===== src/rtl/mem_stage_lsu.sv =====
// Load/store unit in front of the RV32I data memory: one request in flight,
// address/alignment/range check at accept, one-cycle memory access, held response.
module mem_stage_lsu #(
  parameter int MEM_WORDS = 256
) (
  input  logic        clk,
  input  logic        rst,
  input  logic        req_valid,
  output logic        req_ready,
  input  logic        req_op,
  input  logic [2:0]  req_funct3,
  input  logic [31:0] req_base,
  input  logic [31:0] req_offset,
  input  logic [31:0] req_store_data,
  input  logic [4:0]  req_rd,
  output logic        mem_read_en,
  output logic        mem_write_en,
  output logic [31:0] mem_address,
  output logic [31:0] mem_write_data,
  output logic [2:0]  mem_funct3,
  input  logic [31:0] mem_read_data,
  output logic        rsp_valid,
  input  logic        rsp_ready,
  output logic [31:0] rsp_data,
  output logic [4:0]  rsp_rd,
  output logic        rsp_we,
  output logic        rsp_exc,
  output logic [1:0]  rsp_cause
);

  localparam logic [31:0] MEM_LIMIT = 32'(MEM_WORDS);

  typedef enum logic [1:0] {IDLE, ACCESS, RESP} state_t;

  typedef struct packed {
    logic        op;
    logic [2:0]  funct3;
    logic [31:0] addr;
    logic [31:0] data;
  } req_t;

  state_t      state, state_nxt;
  req_t        lat;
  logic [31:0] sum;
  logic        misal, legal, fault, exc, accept;
  logic [1:0]  cause;

  // Checks run on the raw sum so the exception response is ready one edge after accept.
  assign sum = req_base + req_offset;

  always_comb begin
    misal = 1'b0;
    case (req_funct3[1:0])
      2'b01:   misal = sum[0];
      2'b10:   misal = |sum[1:0];
      default: misal = 1'b0;
    endcase
    if (req_op) legal = req_funct3 inside {3'b000, 3'b001, 3'b010};
    else        legal = req_funct3 inside {3'b000, 3'b001, 3'b010, 3'b100, 3'b101};
    fault = ({2'b00, sum[31:2]} >= MEM_LIMIT) || !legal;
    exc   = misal || fault;
    if (misal)      cause = req_op ? 2'b10 : 2'b01;
    else if (fault) cause = 2'b11;
    else            cause = 2'b00;
  end

  always_ff @(posedge clk) begin
    if (rst) state <= IDLE;
    else     state <= state_nxt;
  end

  always_comb begin
    state_nxt      = state;
    req_ready      = 1'b0;
    mem_read_en    = 1'b0;
    mem_write_en   = 1'b0;
    mem_address    = '0;
    mem_write_data = '0;
    mem_funct3     = '0;
    case (state)
      IDLE:    req_ready = 1'b1;
      RESP:    req_ready = rsp_ready;
      default: req_ready = 1'b0;
    endcase
    if (rst) req_ready = 1'b0;
    accept = req_valid & req_ready;
    case (state)
      IDLE: if (accept) state_nxt = exc ? RESP : ACCESS;
      ACCESS: begin
        state_nxt = RESP;
        // A reset landing on the access cycle must not let a store commit.
        if (!rst) begin
          mem_read_en    = ~lat.op;
          mem_write_en   = lat.op;
          mem_address    = lat.addr;
          mem_write_data = lat.data;
          mem_funct3     = lat.funct3;
        end
      end
      RESP: begin
        if (accept)         state_nxt = exc ? RESP : ACCESS;
        else if (rsp_ready) state_nxt = IDLE;
      end
      default: state_nxt = IDLE;
    endcase
  end

  assign rsp_valid = (state == RESP);

  always_ff @(posedge clk) begin
    if (rst) begin
      lat       <= '0;
      rsp_data  <= '0;
      rsp_rd    <= '0;
      rsp_we    <= 1'b0;
      rsp_exc   <= 1'b0;
      rsp_cause <= 2'b00;
    end else if (accept) begin
      lat       <= '{op: req_op, funct3: req_funct3, addr: sum, data: req_store_data};
      rsp_rd    <= req_rd;
      rsp_exc   <= exc;
      rsp_cause <= cause;
      rsp_we    <= 1'b0;
      rsp_data  <= '0;
    end else if (state == ACCESS) begin
      // Load data is captured even for rd=0; only the write enable is suppressed.
      rsp_data <= lat.op ? 32'd0 : mem_read_data;
      rsp_we   <= ~lat.op && (rsp_rd != 5'd0);
    end else if (state == RESP && rsp_ready) begin
      rsp_data  <= '0;
      rsp_rd    <= '0;
      rsp_we    <= 1'b0;
      rsp_exc   <= 1'b0;
      rsp_cause <= 2'b00;
    end
  end

endmodule


===== config.mk =====
export PLATFORM = ihp-sg13g2
export DESIGN_NAME = mem_stage_lsu
export DESIGN_NICKNAME = d
export VERILOG_FILES = /design/src/rtl/mem_stage_lsu.sv
export SDC_FILE = /design/constraint.sdc
export NUM_CORES = 1
export LEC_CHECK = 0
export ABC_AREA = 1
export BUFFER_PORTS_ARGS = -buffer_cell sg13g2_buf_2
export CAP_MARGIN = 25
export CORE_ASPECT_RATIO = 1.75
export CORE_UTILIZATION = 56
export DETAILED_ROUTE_END_ITERATION = 7
export PLACE_DENSITY_LB_ADDON = 0.3
export SYNTH_ARGS = -nofsm -noshare
export SYNTH_HDL_FRONTEND = slang
export SYNTH_SLANG_ARGS = --single-unit

===== constraint.sdc =====
create_clock -name clk -period 5.55 [get_ports clk]
set_clock_uncertainty 0.15 [all_clocks]
set_input_delay 0.2775 -clock clk [delete_from_list [all_inputs] [get_ports clk]]
set_output_delay 0.2775 -clock clk [all_outputs]
set_load 0.02 [all_outputs]

Yosys cells after proc, flatten, opt, wreduce, memory -nomap -nowiden. Cells that the tools add are included.

Multiplexer cells: 35. $add $sub $neg: 1. Bitwise operators: 2. Order comparisons: 1. Reduce and logical (&&, ||, !) cells: 16. Equality and inequality tests: 11.

Operators by type and width (number): 32-bit 2-to-1 mux (7); 32-bit adder (1); 30-bit by 9-bit >= comparator with 1-bit output, second input constant (1); 2-bit 2-to-1 mux (10); 5-bit 2-to-1 mux (3); 1-bit 2-to-1 mux (10); 5-bit nonzero test (2); 3-bit equality test, second input constant (2); 3-bit 2-to-1 mux (2); 2-bit case mux with 3 select lines (1); 2-bit by 1-bit equality test with 1-bit output, second input constant (2); 2-bit equality test, second input constant (2); 2-bit != test, second input constant (2); 1-bit case mux with 2 select lines (2); 2-bit AND reduction (2); 2-bit nonzero test (2); 2-bit OR reduction (2); 3-bit by 1-bit equality test with 1-bit output, second input constant (1); 3-bit by 2-bit equality test with 1-bit output, second input constant (1); 3-bit logical NOT (1); 3-bit by 1-bit != test with 1-bit output, second input constant (1); 3-bit nonzero test (1); 1-bit logical AND (2); 2-bit logical NOT (1); other kinds (4) (5).

Bits in registers: 111. Word-level logic and storage cells: 76. Bits of input ports: 141. Output and inout port bits: 112.

Logic depth before layout (Yosys ltp). Gate-level depths: netlist of the first run.

Depth in word-level cells: 9. Depth in mapped cells: 39. Depth with buffers taken out: 39.

Worst setup path after synthesis of the first run. OpenSTA, ideal clock, no wires.

Path kind: input to register. Start: in req_offset[0]. End: reg state[1]. Stages on the path: 35. Library setup time: 0.121 ns. Required time: 5.279 ns. Arrival time: 2.648 ns. Slack: 2.631 ns. Path buffers: 0. Cell sequence: nand2_2 -> o21ai_1 -> nand2_2 -> nand2_2 -> nand2_2 -> nand2_2 -> nand3_1 -> nand2_2 -> nand2_2 -> nand2_2 -> nand3_1 -> nand2_2 -> nand3_1 -> nand2_2 -> nand2_2 -> nand2_2 -> nand2_2 -> nand3_1 -> nand3_1 -> nand2_2 -> nand3_1 -> nand2_2 -> nand2b_2 -> a21oi_2 -> nand2_2 -> o21ai_1 -> xnor2_1 -> nor3_1 -> nand2_1 -> nor2_2 -> nand3_1 -> nor2_2 -> nand3_1 -> nand2_2 -> a21oi_2.

Cells in the longest elaborated chain, start to end: 7. Elaborated cells between the ends (all ways): 10. Classes of those cells: add/sub (1); order compare (1); mux (5); reduce/logical (3).

Ends and longest elaborated chain: start, declared (line 13) `input logic [31:0] req_offset,`; 32-bit adder (*) (line 49) `assign sum = req_base + req_offset;`; 30-bit by 9-bit >= comparator with 1-bit output or 2-bit OR reduction (tied branches) (line 60, 55); 1-bit logical OR or 1-bit case mux with 2 select lines (tied branches) (line 60, 53); 1-bit logical OR (*) (line 61) `exc = misal || fault;`; 2-bit 2-to-1 mux (*) (line 88, 101); 2-bit 2-to-1 mux (on tied branches) (line 101, 88); 2-bit case mux with 3 select lines (*) (line 87) `case (state)`; end signal, assigned (line 69) `else state <= state_nxt;`; end, declared (line 42) `state_t state, state_nxt;`.

Every way passes the cells marked *; elsewhere a longest branch is shown, timed or not. The select of a mux whose other input is x is not followed. A chain may end at the register's enable or synchronous reset.

Final worst setup path of the first run. Ends and elaborated chain as after synthesis.

==> impl_metrics.env, run 1 <==
export IMPL_outcome="finished with violations"
export IMPL_violations="max-fanout violations"
export IMPL_synth_area_um2=11440
export IMPL_cts_tree="built"
export IMPL_grt_pass1_wl_um=44110
export IMPL_cts_repair_resized=0
export IMPL_grt_overflow_total=0
export IMPL_metal2Wirelength_um=15860
export IMPL_yosysTopAreaCell="dfrbpq_1"
export IMPL_setup_viol=0
export IMPL_required_ns=5.57
export IMPL_cp_buffers_inverters=1
export IMPL_yosysWarnings=1
export IMPL_antenna_left=0
export IMPL_boundaryPins=253
export IMPL_synth_cell_types=32
export IMPL_clkSinkCount=111
export IMPL_final_common_cell="buf_2"
export IMPL_worstRegToRegCells=13
export IMPL_clock_fmax_mhz=317.3
export IMPL_synth_xor_area_share_pct=3.554
export IMPL_hpwl_um=23110
export IMPL_wl_per_cell_um=23.89
export IMPL_synth_area_top_cells="dfrbpq_1 48%, nand2_1 12%, nor2_1 7.9%, o21ai_1 6.3%, a22oi_1 3.5%"
export IMPL_routed_via_density=5.371
export IMPL_finalNetCount=1383
export IMPL_fanout_violations=1
export IMPL_power_leakage_nw=355.5
export IMPL_areaGrowthSynthToFinish_pct=37.93
export IMPL_dp_cells=1197
export IMPL_setup_tns_ns=0
export IMPL_die_w_um=143.0
export IMPL_drive_gt1_share_pct=24.66
export IMPL_avgSynthCellArea_um2=13.95
export IMPL_core_um2=19910
export IMPL_drv_cap=0
export IMPL_grt_max_degree=17
export IMPL_reg2reg_slack_ns=3.04
export IMPL_numCtsBuffers=17
export IMPL_synth_seq_area_share_pct=47.55
export IMPL_worstReg2RegStart="state[0]"
export IMPL_grt_pass1_vias=6447
export IMPL_ir_drop_uv=2638
export IMPL_start_kind="input pin"
export IMPL_die_area_um2=32050
export IMPL_cts_setup_buffers=0
export IMPL_gp_congestion=0.5804
export IMPL_numPortBuffers=252
export IMPL_clk_pin_slew_ns=0.03
export IMPL_htreeDepth=4
export IMPL_placed_area_um2=14600
export IMPL_crit_start="req_offset[0]"
export IMPL_report_final_slew_viol_count=0
export IMPL_start_util_pct=57.43
export IMPL_dieHeight_um=224.1
export IMPL_drt_first_pass_iters=4
export IMPL_synth_comb_area_leader="simple AND/OR/NAND/NOR gates"
export IMPL_yosysTopAreaCellShare_pct=47.55
export IMPL_synthSimpleGateAreaFrac_pct=29.05
export IMPL_crit_top_cell="nand2_2"
export IMPL_root_buffer="buf_8"
export IMPL_r2r_end="lat[7]"
export IMPL_clk_latency_ns=0.29
export IMPL_crit_type="input pin to flip-flop"
export IMPL_vias=6665
export IMPL_holdBufCountCts=24
export IMPL_drt_iter0_markers=385
export IMPL_worstPathMaxFanout=4
export IMPL_slowest_stage="o21ai_1"
export IMPL_cts_buffer_depth=2
export IMPL_drt_wl_total_um=29650
export IMPL_rsz0062_at_grt="false"
export IMPL_fin_cells=1241
export IMPL_crit_path_max_incr_delay_ns=0.21
export IMPL_hold_viol=0
export IMPL_n_antenna_cell=0
export IMPL_core_rowCount=49
export IMPL_grt_util_all_layers_pct=12.14
export IMPL_p_total_mw=2.015
export IMPL_antenna_found_initial=0
export IMPL_critPathCaptureType="flip-flop"
export IMPL_cp_depth=36
export IMPL_synth_ff_type="dfrbpq_1"
export IMPL_dr_wl_metal3_um=11940
export IMPL_cp_arrival_ns=3.18
export IMPL_worst_pin_slew_ns=0.3005
export IMPL_min_period_over_period_pct=56.78
export IMPL_muxShareOfSynthArea_pct=0
export IMPL_drc=0
export IMPL_syn_inst=820
export IMPL_hp_class="input pin to flip-flop"
export IMPL_tap_cells=0
export IMPL_p_per_area_nw_per_um2=127.7
export IMPL_fin_area_um2=15780
export IMPL_crit_end="state[1]"
export IMPL_relSlewSlack_pct=88.01
export IMPL_layout_min_cycle_time_ns=3.152
export IMPL_wl_metal4_um=1829
export IMPL_final_cell_mix="252 x buf_2, 189 x nand2_1, 124 x nor2_1"
export IMPL_yosys_register_bits=111
export IMPL_synth_compound_area_share_pct=14.16
export IMPL_critPathTopFamily="simple AND/OR/NAND/NOR gates"
[Yosys cell counts (2+ instances only)]
cell type,n
a21o_1,5
a21oi_1,44
a21oi_2,2
a22oi_1,37
and3_1,12
buf_1,39
buf_8,2
dfrbpq_1,111
inv_1,56
nand2_1,189
nand2_2,26
nand2b_1,4
nand2b_2,2
nand3_1,21
nor2_1,124
nor2_2,3
nor2b_1,9
nor3_1,7
o21ai_1,80
or2_1,8
or2_2,2
xnor2_1,19
xor2_1,9
[per-stage QoR]
stage               worst slack, ns  util, %  hold WS, ns
CTS                           2.465    79.05    0.0003682
global placement              2.287    73.30       0.1401
global route                  2.178    79.22    0.0006711
finish                        2.398    79.22     0.008145
floorplan                     2.631        -       0.1191
detailed placement            2.172    73.30       0.1416
[final cells by class]
cell class / instances / area [um^2]
fill: 918 / 4139
inverter: 56 / 304.8
multi-input combinational: 610 / 5349
tie: 111 / 805.6
clock inverter: 1 / 5.443
timing repair buffer: 335 / 3124
sequential: 111 / 5438
clock buffer: 17 / 749.3
[power by group]
part / total [mW] / switching, mW / internal (mW)
registers: 1.15 / 0.00973 / 1.14
clock network: 0.651 / 0.219 / 0.432
logic: 0.216 / 0.125 / 0.0908
[worst min-delay path by stage]
stage,startpoint,to,slack (ns),cells past startpoint
2_1_floorplan,lat[32],lat[32],0.12,2
4_1_cts,req_op,lat[67],0.0004,3
3_3_place_gp,lat[32],lat[32],0.14,2
6_report,req_store_data[10],lat[10],0.008,3
5_1_grt,req_store_data[2],lat[2],0.0007,3
3_5_place_dp,lat[32],lat[32],0.14,2
[flip-flops by register name, summed over array words and instances, names as in the netlist]
| signal | cells |
|---|---|
| rsp_exc | 1 |
| rsp_we | 1 |
| lat | 68 |
| state | 2 |
| rsp_rd | 5 |
| rsp_data | 32 |
| rsp_cause | 2 |
[cell families after synthesis]
family	Yosys count
buffers and inverters	98
flip-flops	111
AND/OR/NAND/NOR	414
AO/OA/AOI/OAI	168
other	1
XOR/XNOR	28
[worst register-to-register path, delay by kind of cell, from the launching register on]
| family | cells | stage delay (ns) |
|---|---|---|
| DFF | 1 | 0.18 |
| and+or+nand+nor | 3 | 0.42 |
| AOI/OAI and AO/OA | 2 | 0.16 |
| buffers and inverters | 8 | 1.47 |
[routing by layer]
metal | vias up | share of wire [%] | GRT usage [%]
Metal1 | 3469 | - | -
Metal2 | 2951 | 54 | 32.00
Metal3 | 241 | 40 | 17.02
Metal4 | 4 | 6.2 | 0.9609
Metal5 | - | 0.047 | 0
No activity file was read; power rests on OpenSTA's default activity.
==> run 2, diff against run 1 <==
CORE_UTILIZATION = 52   (was 56)
clock period = 3 ns   (was 5.55 ns; I/O delays follow)
==> run 2 against run 1 <==
  * The flow still finishes with violations (max-fanout violations)
  * Via count is 8.6% higher
  * First-iteration DRC count is 26% higher
  * Worst hold slack better by 0.019 ns
  * Worst setup slack worse by 2.3 ns
  * Global-route usage is 0.45 points higher
  * Combinational power is 130% higher
  * Count of clock-buffer cells in the layout stayed put
  * Design area is 7.8% higher
  * Power is 90% higher
  * Utilization is 0.32 points lower
  * Non-clock buffer count is 93 higher
  * Critical path type unchanged
  * Largest cell class unchanged
  * Largest power group unchanged
==> impl_metrics.env, run 2 (synthesis gave the netlist of run 1 again) <==
export IMPL_grt_overflow_total=0
export IMPL_required_ns=3.03
export IMPL_start_kind="input pin"
export IMPL_antenna_found_initial=0
export IMPL_regMostFlops="lat"
export IMPL_tap_cells=0
export IMPL_hpwl_um=23160
export IMPL_relSlewSlack_pct=84.56
export IMPL_critPathCaptureType="flip-flop"
export IMPL_drt_wl_total_um=32800
export IMPL_die_w_um=147.1
export IMPL_hold_viol=0
export IMPL_min_period_over_period_pct=95.51
export IMPL_crit_end="state[1]"
export IMPL_core_um2=21560
export IMPL_placed_area_um2=14830
export IMPL_crit_top_cell="nand2_2"
export IMPL_clk_pin_slew_ns=0.03
export IMPL_reg_largest_list="lat x68, rsp_data x32, rsp_rd x5"
export IMPL_report_final_slew_viol_count=0
export IMPL_reg2reg_slack_ns=0.92
export IMPL_numPortBuffers=252
export IMPL_root_buffer="buf_8"
export IMPL_areaGrowthSynthToFinish_pct=48.73
export IMPL_vias=7237
export IMPL_crit_path_max_incr_delay_ns=0.16
export IMPL_routed_via_density=5.425
export IMPL_grt_pass1_vias=6988
export IMPL_crit_type="input pin to flip-flop"
export IMPL_grt_max_degree=17
export IMPL_crit_start="req_base[0]"
export IMPL_dieHeight_um=231.2
export IMPL_hp_class="input pin to flip-flop"
export IMPL_drv_cap=0
export IMPL_antenna_left=0
export IMPL_finalNetCount=1476
export IMPL_gp_congestion=0.5560
export IMPL_outcome="finished with violations"
export IMPL_worstReg2RegStart="state[0]"
export IMPL_busiest_layer="Metal2"
export IMPL_drt_iter0_markers=486
export IMPL_violations="max-fanout violations"
export IMPL_clk_latency_ns=0.29
export IMPL_fin_area_um2=17010
export IMPL_power_leakage_nw=415.3
export IMPL_ir_drop_uv=15000
export IMPL_wl_per_cell_um=24.59
export IMPL_p_per_area_nw_per_um2=224.6
export IMPL_fin_cells=1334
export IMPL_drive_gt1_share_pct=23.76
export IMPL_grt_util_all_layers_pct=12.59
export IMPL_grt_use_metal2_pct=32.93
export IMPL_clkSinkCount=111
export IMPL_boundaryPins=253
export IMPL_worst_pin_slew_ns=0.3871
export IMPL_layout_min_cycle_time_ns=2.865
export IMPL_grtUsagemetal4_pct=1.225
export IMPL_die_area_um2=34010
export IMPL_fanout_violations=1
export IMPL_final_cell_mix="249 x buf_2, 181 x nand2_1, 124 x nor2_1"
export IMPL_core_rowCount=51
export IMPL_p_total_mw=3.821
export IMPL_n_antenna_cell=0
export IMPL_setup_viol=0
export IMPL_slowest_stage="nand4_1"
export IMPL_largest_reg_flops=68
export IMPL_dp_cells=1229
export IMPL_clock_fmax_mhz=349.0
export IMPL_grtUsagemetal3_pct=17.95
export IMPL_htreeDepth=4
export IMPL_worstPathMaxFanout=2
export IMPL_cts_tree="built"
export IMPL_drc=0
export IMPL_final_common_cell="buf_2"
export IMPL_grt_pass1_wl_um=48580
export IMPL_start_util_pct=53.05
export IMPL_drt_first_pass_iters=4
export IMPL_numCtsBuffers=17
export IMPL_cp_arrival_ns=2.89
export IMPL_worstRegToRegCells=11
export IMPL_cts_buffer_depth=2
export IMPL_r2r_end="lat[18]"
export IMPL_fin_util_pct=78.90
[run 2: cell count changes in the layout (fill, tap and decap cells not counted), sizes merged]
cell	delta
buf	+42
dlygate4sd3	+51
[run 2: per-layer routing]
| metal | wire, um | share of wire (%) |
|---|---|---|
| Metal5 | 23 | 0.070 |
| Metal4 | 2555 | 7.8 |
| Metal3 | 13440 | 41 |
| Metal2 | 16780 | 51 |
[run 2: how the worst min path moves through the flow]
stage                      startpoint      end  cells past startpoint
finish                  req_offset[9]  lat[41]                      5
CTS                     req_offset[9]  lat[41]                      5
global placement              lat[32]  lat[32]                      2
floorplan           req_store_data[0]   lat[0]                      2
global route            req_offset[9]  lat[41]                      5
detailed placement            lat[32]  lat[32]                      2
[run 2: worst max-delay path: cells and delay by family]
kind,cells,cell delay (ns)
AND/OR/NAND/NOR,30,2.20
XOR/XNOR,1,0.09
buffers and inverters,2,0.15
AO/OA/AOI/OAI,3,0.28
[run 2: timing repair]
| action | CTS | global route |
|---|---|---|
| endpoints found under the setup margin | 0 | 5 |
| hold endpoints to repair | 75 | 0 |
| setup buffers | 0 | 11 |
| hold buffers | 77 | 0 |
| gates resized for setup | 0 | 15 |
[run 2: final cells by class]
class	count	area (um^2)
clock inverters	1	5.443
fillers	912	4549
clock buffers	17	749.3
tie cells	111	805.6
flip-flops and latches	111	5438
inverters	56	304.8
multi-input cells	610	5387
repair buffers	428	4322
[run 2: power breakdown]
| part | total, mW | switching [mW] | internal (mW) |
|---|---|---|---|
| Clock | 1.21 | 0.411 | 0.799 |
| Sequential | 2.12 | 0.0180 | 2.11 |
| Combinational | 0.488 | 0.256 | 0.231 |
| Total | 3.82 | 0.685 | 3.14 |
[run 2: stage by stage]
| step | hold slack [ns] | setup slack, ns | TNS, ns |
|---|---|---|---|
| final | 0.02724 | 0.1348 | 0 |
| after floorplan | 0.09939 | 0.2089 | 0 |
| after detailed placement | 0.1445 | -0.1018 | -0.3490 |
| after global placement | 0.1378 | -0.05993 | -0.1208 |
| after CTS | 0.01164 | 0.2118 | 0 |
| after global routing | 0.03298 | -0.07715 | -0.1979 |
==> run 3, diff against run 2 <==
ABC_AREA = default   (was 1)
CORE_UTILIZATION = 26   (was 52)
TNS_END_PERCENT = 1   (was default)
==> run 3 against run 2 <==
  * The flow still finishes with violations (max-fanout violations)
  * Critical path type unchanged
  * Combinational power up 12%
  * Sequential cell count unchanged
  * Largest power group unchanged
  * Global-route usage decreased by 5.8 points
==> impl_metrics.env, run 3 <==
export IMPL_largest_reg_flops=68
export IMPL_routed_via_density=5.301
export IMPL_layout_min_cycle_time_ns=2.562
export IMPL_metal2Wirelength_um=19570
export IMPL_clk_pin_slew_ns=0.03
export IMPL_seqCellArea_um2=5438
export IMPL_drt_wl_total_um=33810
export IMPL_tap_cells=0
export IMPL_cp_arrival_ns=2.48
export IMPL_worstPathMaxFanout=7
export IMPL_wl_per_cell_um=25.36
export IMPL_yosysTopAreaCellShare_pct=42.61
export IMPL_min_delay_start="req_offset[8]"
export IMPL_violations="max-fanout violations"
export IMPL_crit_start="req_offset[18]"
export IMPL_htreeDepth=4
export IMPL_die_area_um2=66430
export IMPL_nFillCells=3186
export IMPL_grt_pass1_wl_um=50720
export IMPL_core_um2=48620
export IMPL_setup_tns_ns=0
export IMPL_dr_wl_metal3_um=13660
export IMPL_wl_metal4_um=581
export IMPL_die_w_um=202.5
export IMPL_avgSynthCellArea_um2=14.32
export IMPL_crit_type="input pin to flip-flop"
export IMPL_cts_buffer_depth=2
export IMPL_finalNetCount=1475
export IMPL_clk_latency_ns=0.23
export IMPL_worstReg2RegStart="state[1]"
export IMPL_hold_viol=0
export IMPL_power_leakage_nw=2029
export IMPL_cp_buffers_inverters=2
export IMPL_vias=7066
export IMPL_drive_gt1_share_pct=21.53
export IMPL_areaGrowthSynthToFinish_pct=38.36
export IMPL_fanout_violations=1
export IMPL_dieHeight_um=328.1
export IMPL_numPortBuffers=252
export IMPL_reg_largest_list="lat x68, rsp_data x32, rsp_rd x5"
export IMPL_multi_input_comb_area_um2=6528
export IMPL_rsz0062_at_grt="false"
export IMPL_yosysWarnings=1
export IMPL_core_rowCount=77
export IMPL_synth_area_um2=12760
export IMPL_outcome="finished with violations"
export IMPL_cts_tree="built"
export IMPL_drc=0
export IMPL_ir_drop_uv=7343
export IMPL_relSlewSlack_pct=86.22
export IMPL_worst_pin_slew_ns=0.3456
export IMPL_synth_seq_area_share_pct=42.61
export IMPL_report_final_slew_viol_count=0
export IMPL_required_ns=2.92
export IMPL_root_buffer="buf_16"
export IMPL_numCtsBuffers=17
export IMPL_yosys_register_bits=111
export IMPL_clkSinkCount=111
export IMPL_antenna_left=0
export IMPL_clock_fmax_mhz=390.3
export IMPL_synth_area_top_cells="dfrbpq_1 43%, nor2_1 7.3%, o21ai_1 6.7%, nand2b_1 4.6%, a22oi_1 4.3%"
export IMPL_fin_util_pct=36.32
export IMPL_hp_class="input pin to flip-flop"
export IMPL_cts_repair_resized=0
export IMPL_path_cells="buf_2, buf_2, nor2_1, or3_1, nand4_1, nand2_1, nand3_1, a221oi_1, nor4_1, nor4_2, a21o_1, nand4_1, and2_1, a221oi_1"
export IMPL_drt_first_pass_iters=4
export IMPL_final_cell_mix="255 x buf_2, 128 x nor2_1, 111 x dfrbpq_1, 111 x tiehi, 94 x o21ai_1"
export IMPL_synth_most_common_cell="nor2_1"
export IMPL_antenna_found_initial=0
export IMPL_p_total_mw=3.939
export IMPL_boundaryPins=253
export IMPL_drv_cap=0
export IMPL_slowest_stage="nor4_2"
export IMPL_cts_setup_buffers=0
export IMPL_p_per_area_nw_per_um2=223.1
export IMPL_grt_max_degree=17
export IMPL_start_kind="input pin"
export IMPL_drt_iter0_markers=282
export IMPL_synth_ff_type="dfrbpq_1"
export IMPL_hpwl_um=27670
export IMPL_critPathCaptureType="flip-flop"
export IMPL_routed_top_layer="Metal4"
export IMPL_syn_inst=891
export IMPL_grt_overflow_total=0
export IMPL_min_period_over_period_pct=85.41
export IMPL_regMostFlops="lat"
export IMPL_yosys_top_cells_count="128 x nor2_1, 111 x dfrbpq_1, 94 x o21ai_1, 75 x nand2_1, 65 x nand2b_1"
export IMPL_grt_pass1_vias=7327
export IMPL_critPathTopFamily="simple AND/OR/NAND/NOR gates"
export IMPL_grt_util_all_layers_pct=6.779
export IMPL_yosysTopAreaCell="dfrbpq_1"
export IMPL_start_util_pct=26.25
export IMPL_setup_viol=0
export IMPL_final_common_cell="buf_2"
export IMPL_crit_path_max_incr_delay_ns=0.31
export IMPL_n_antenna_cell=0
export IMPL_gp_congestion=0.5304
export IMPL_synth_cell_types=37
## run 3: changes by cell type after synthesis, sizes merged, moves of 12 or more
cell,delta
nand2,-138
nand2b,+59
buf,+34
inv,-29
and2,+23
nor3,+21
xnor2,+19
a21oi,-17
a22oi,+14
nand3b,+14
o21ai,+14
xor2,+12
## run 3: cell families after synthesis
kind of cell           after synthesis  share of synthesized area, %
multiplexers                         3                        0.4266
buffers and inverters              103                         6.185
AO/OA/AOI/OAI                      196                         15.37
flip-flops                         111                         42.61
XOR/XNOR                            59                         6.711
other                                1                       0.05688
AND/OR/NAND/NOR                    418                         28.64
## run 3: per-layer routing
metal	GRT usage (%)	vias to the layer above
Metal1	-	3864
Metal2	18.44	3129
Metal3	9.687	73
Metal4	0	0
Metal5	0	-
## run 3: path summary, 6_finish.rpt
path	endpoint	slack [ns]	cells past startpoint
min	lat[40]	0.1	4
max reg2reg	lat[38]	1.11	9
max	rsp_cause[0]	0.44	14
min reg2reg	lat[55]	0.15	2
## run 3: final cells by class
class	instances	share of cell area (%)
flip-flops and latches	111	30.80
tie cells	111	4.562
clock buffers	17	4.367
inverters	27	0.8323
clock inverters	1	0.03083
repair buffers	390	22.44
multi-input cells	676	36.97
## run 3: what timing repair did
item                                    CTS  global route
endpoints found under the hold margin    74             0
hold buffers                             73             0
endpoints found under the setup margin    0             0
## run 3: worst reg2reg max path, stage delays in order, from the launching register on
cell	delay (ns)
dfrbpq_1	0.19
nor2b_1	0.08
nor3_1	0.20
and2_1	0.29
buf_1	0.22
buf_1	0.16
buf_1	0.17
buf_1	0.19
nand2_1	0.08
o21ai_1	0.05
## run 3: stage by stage
| stage | instance area [um^2] | setup slack [ns] | hold slack, ns | instances |
|---|---|---|---|---|
| after CTS | 17660 | 0.4191 | 0.06522 | 1333 |
| after global routing | 17660 | 0.1672 | 0.07864 | 1333 |
| after global placement | 15690 | 0.2383 | 0.1358 | 1242 |
| after floorplan | 13560 | 0.8003 | 0.09557 | 1001 |
| after detailed placement | 15690 | 0.1865 | 0.1399 | 1242 |
| final | 17660 | 0.4378 | 0.09777 | 1333 |
## run 3: report_power, final
group	internal, mW	switching (mW)
registers	2.12	0.0195
clock network	0.819	0.431
logic	0.259	0.287
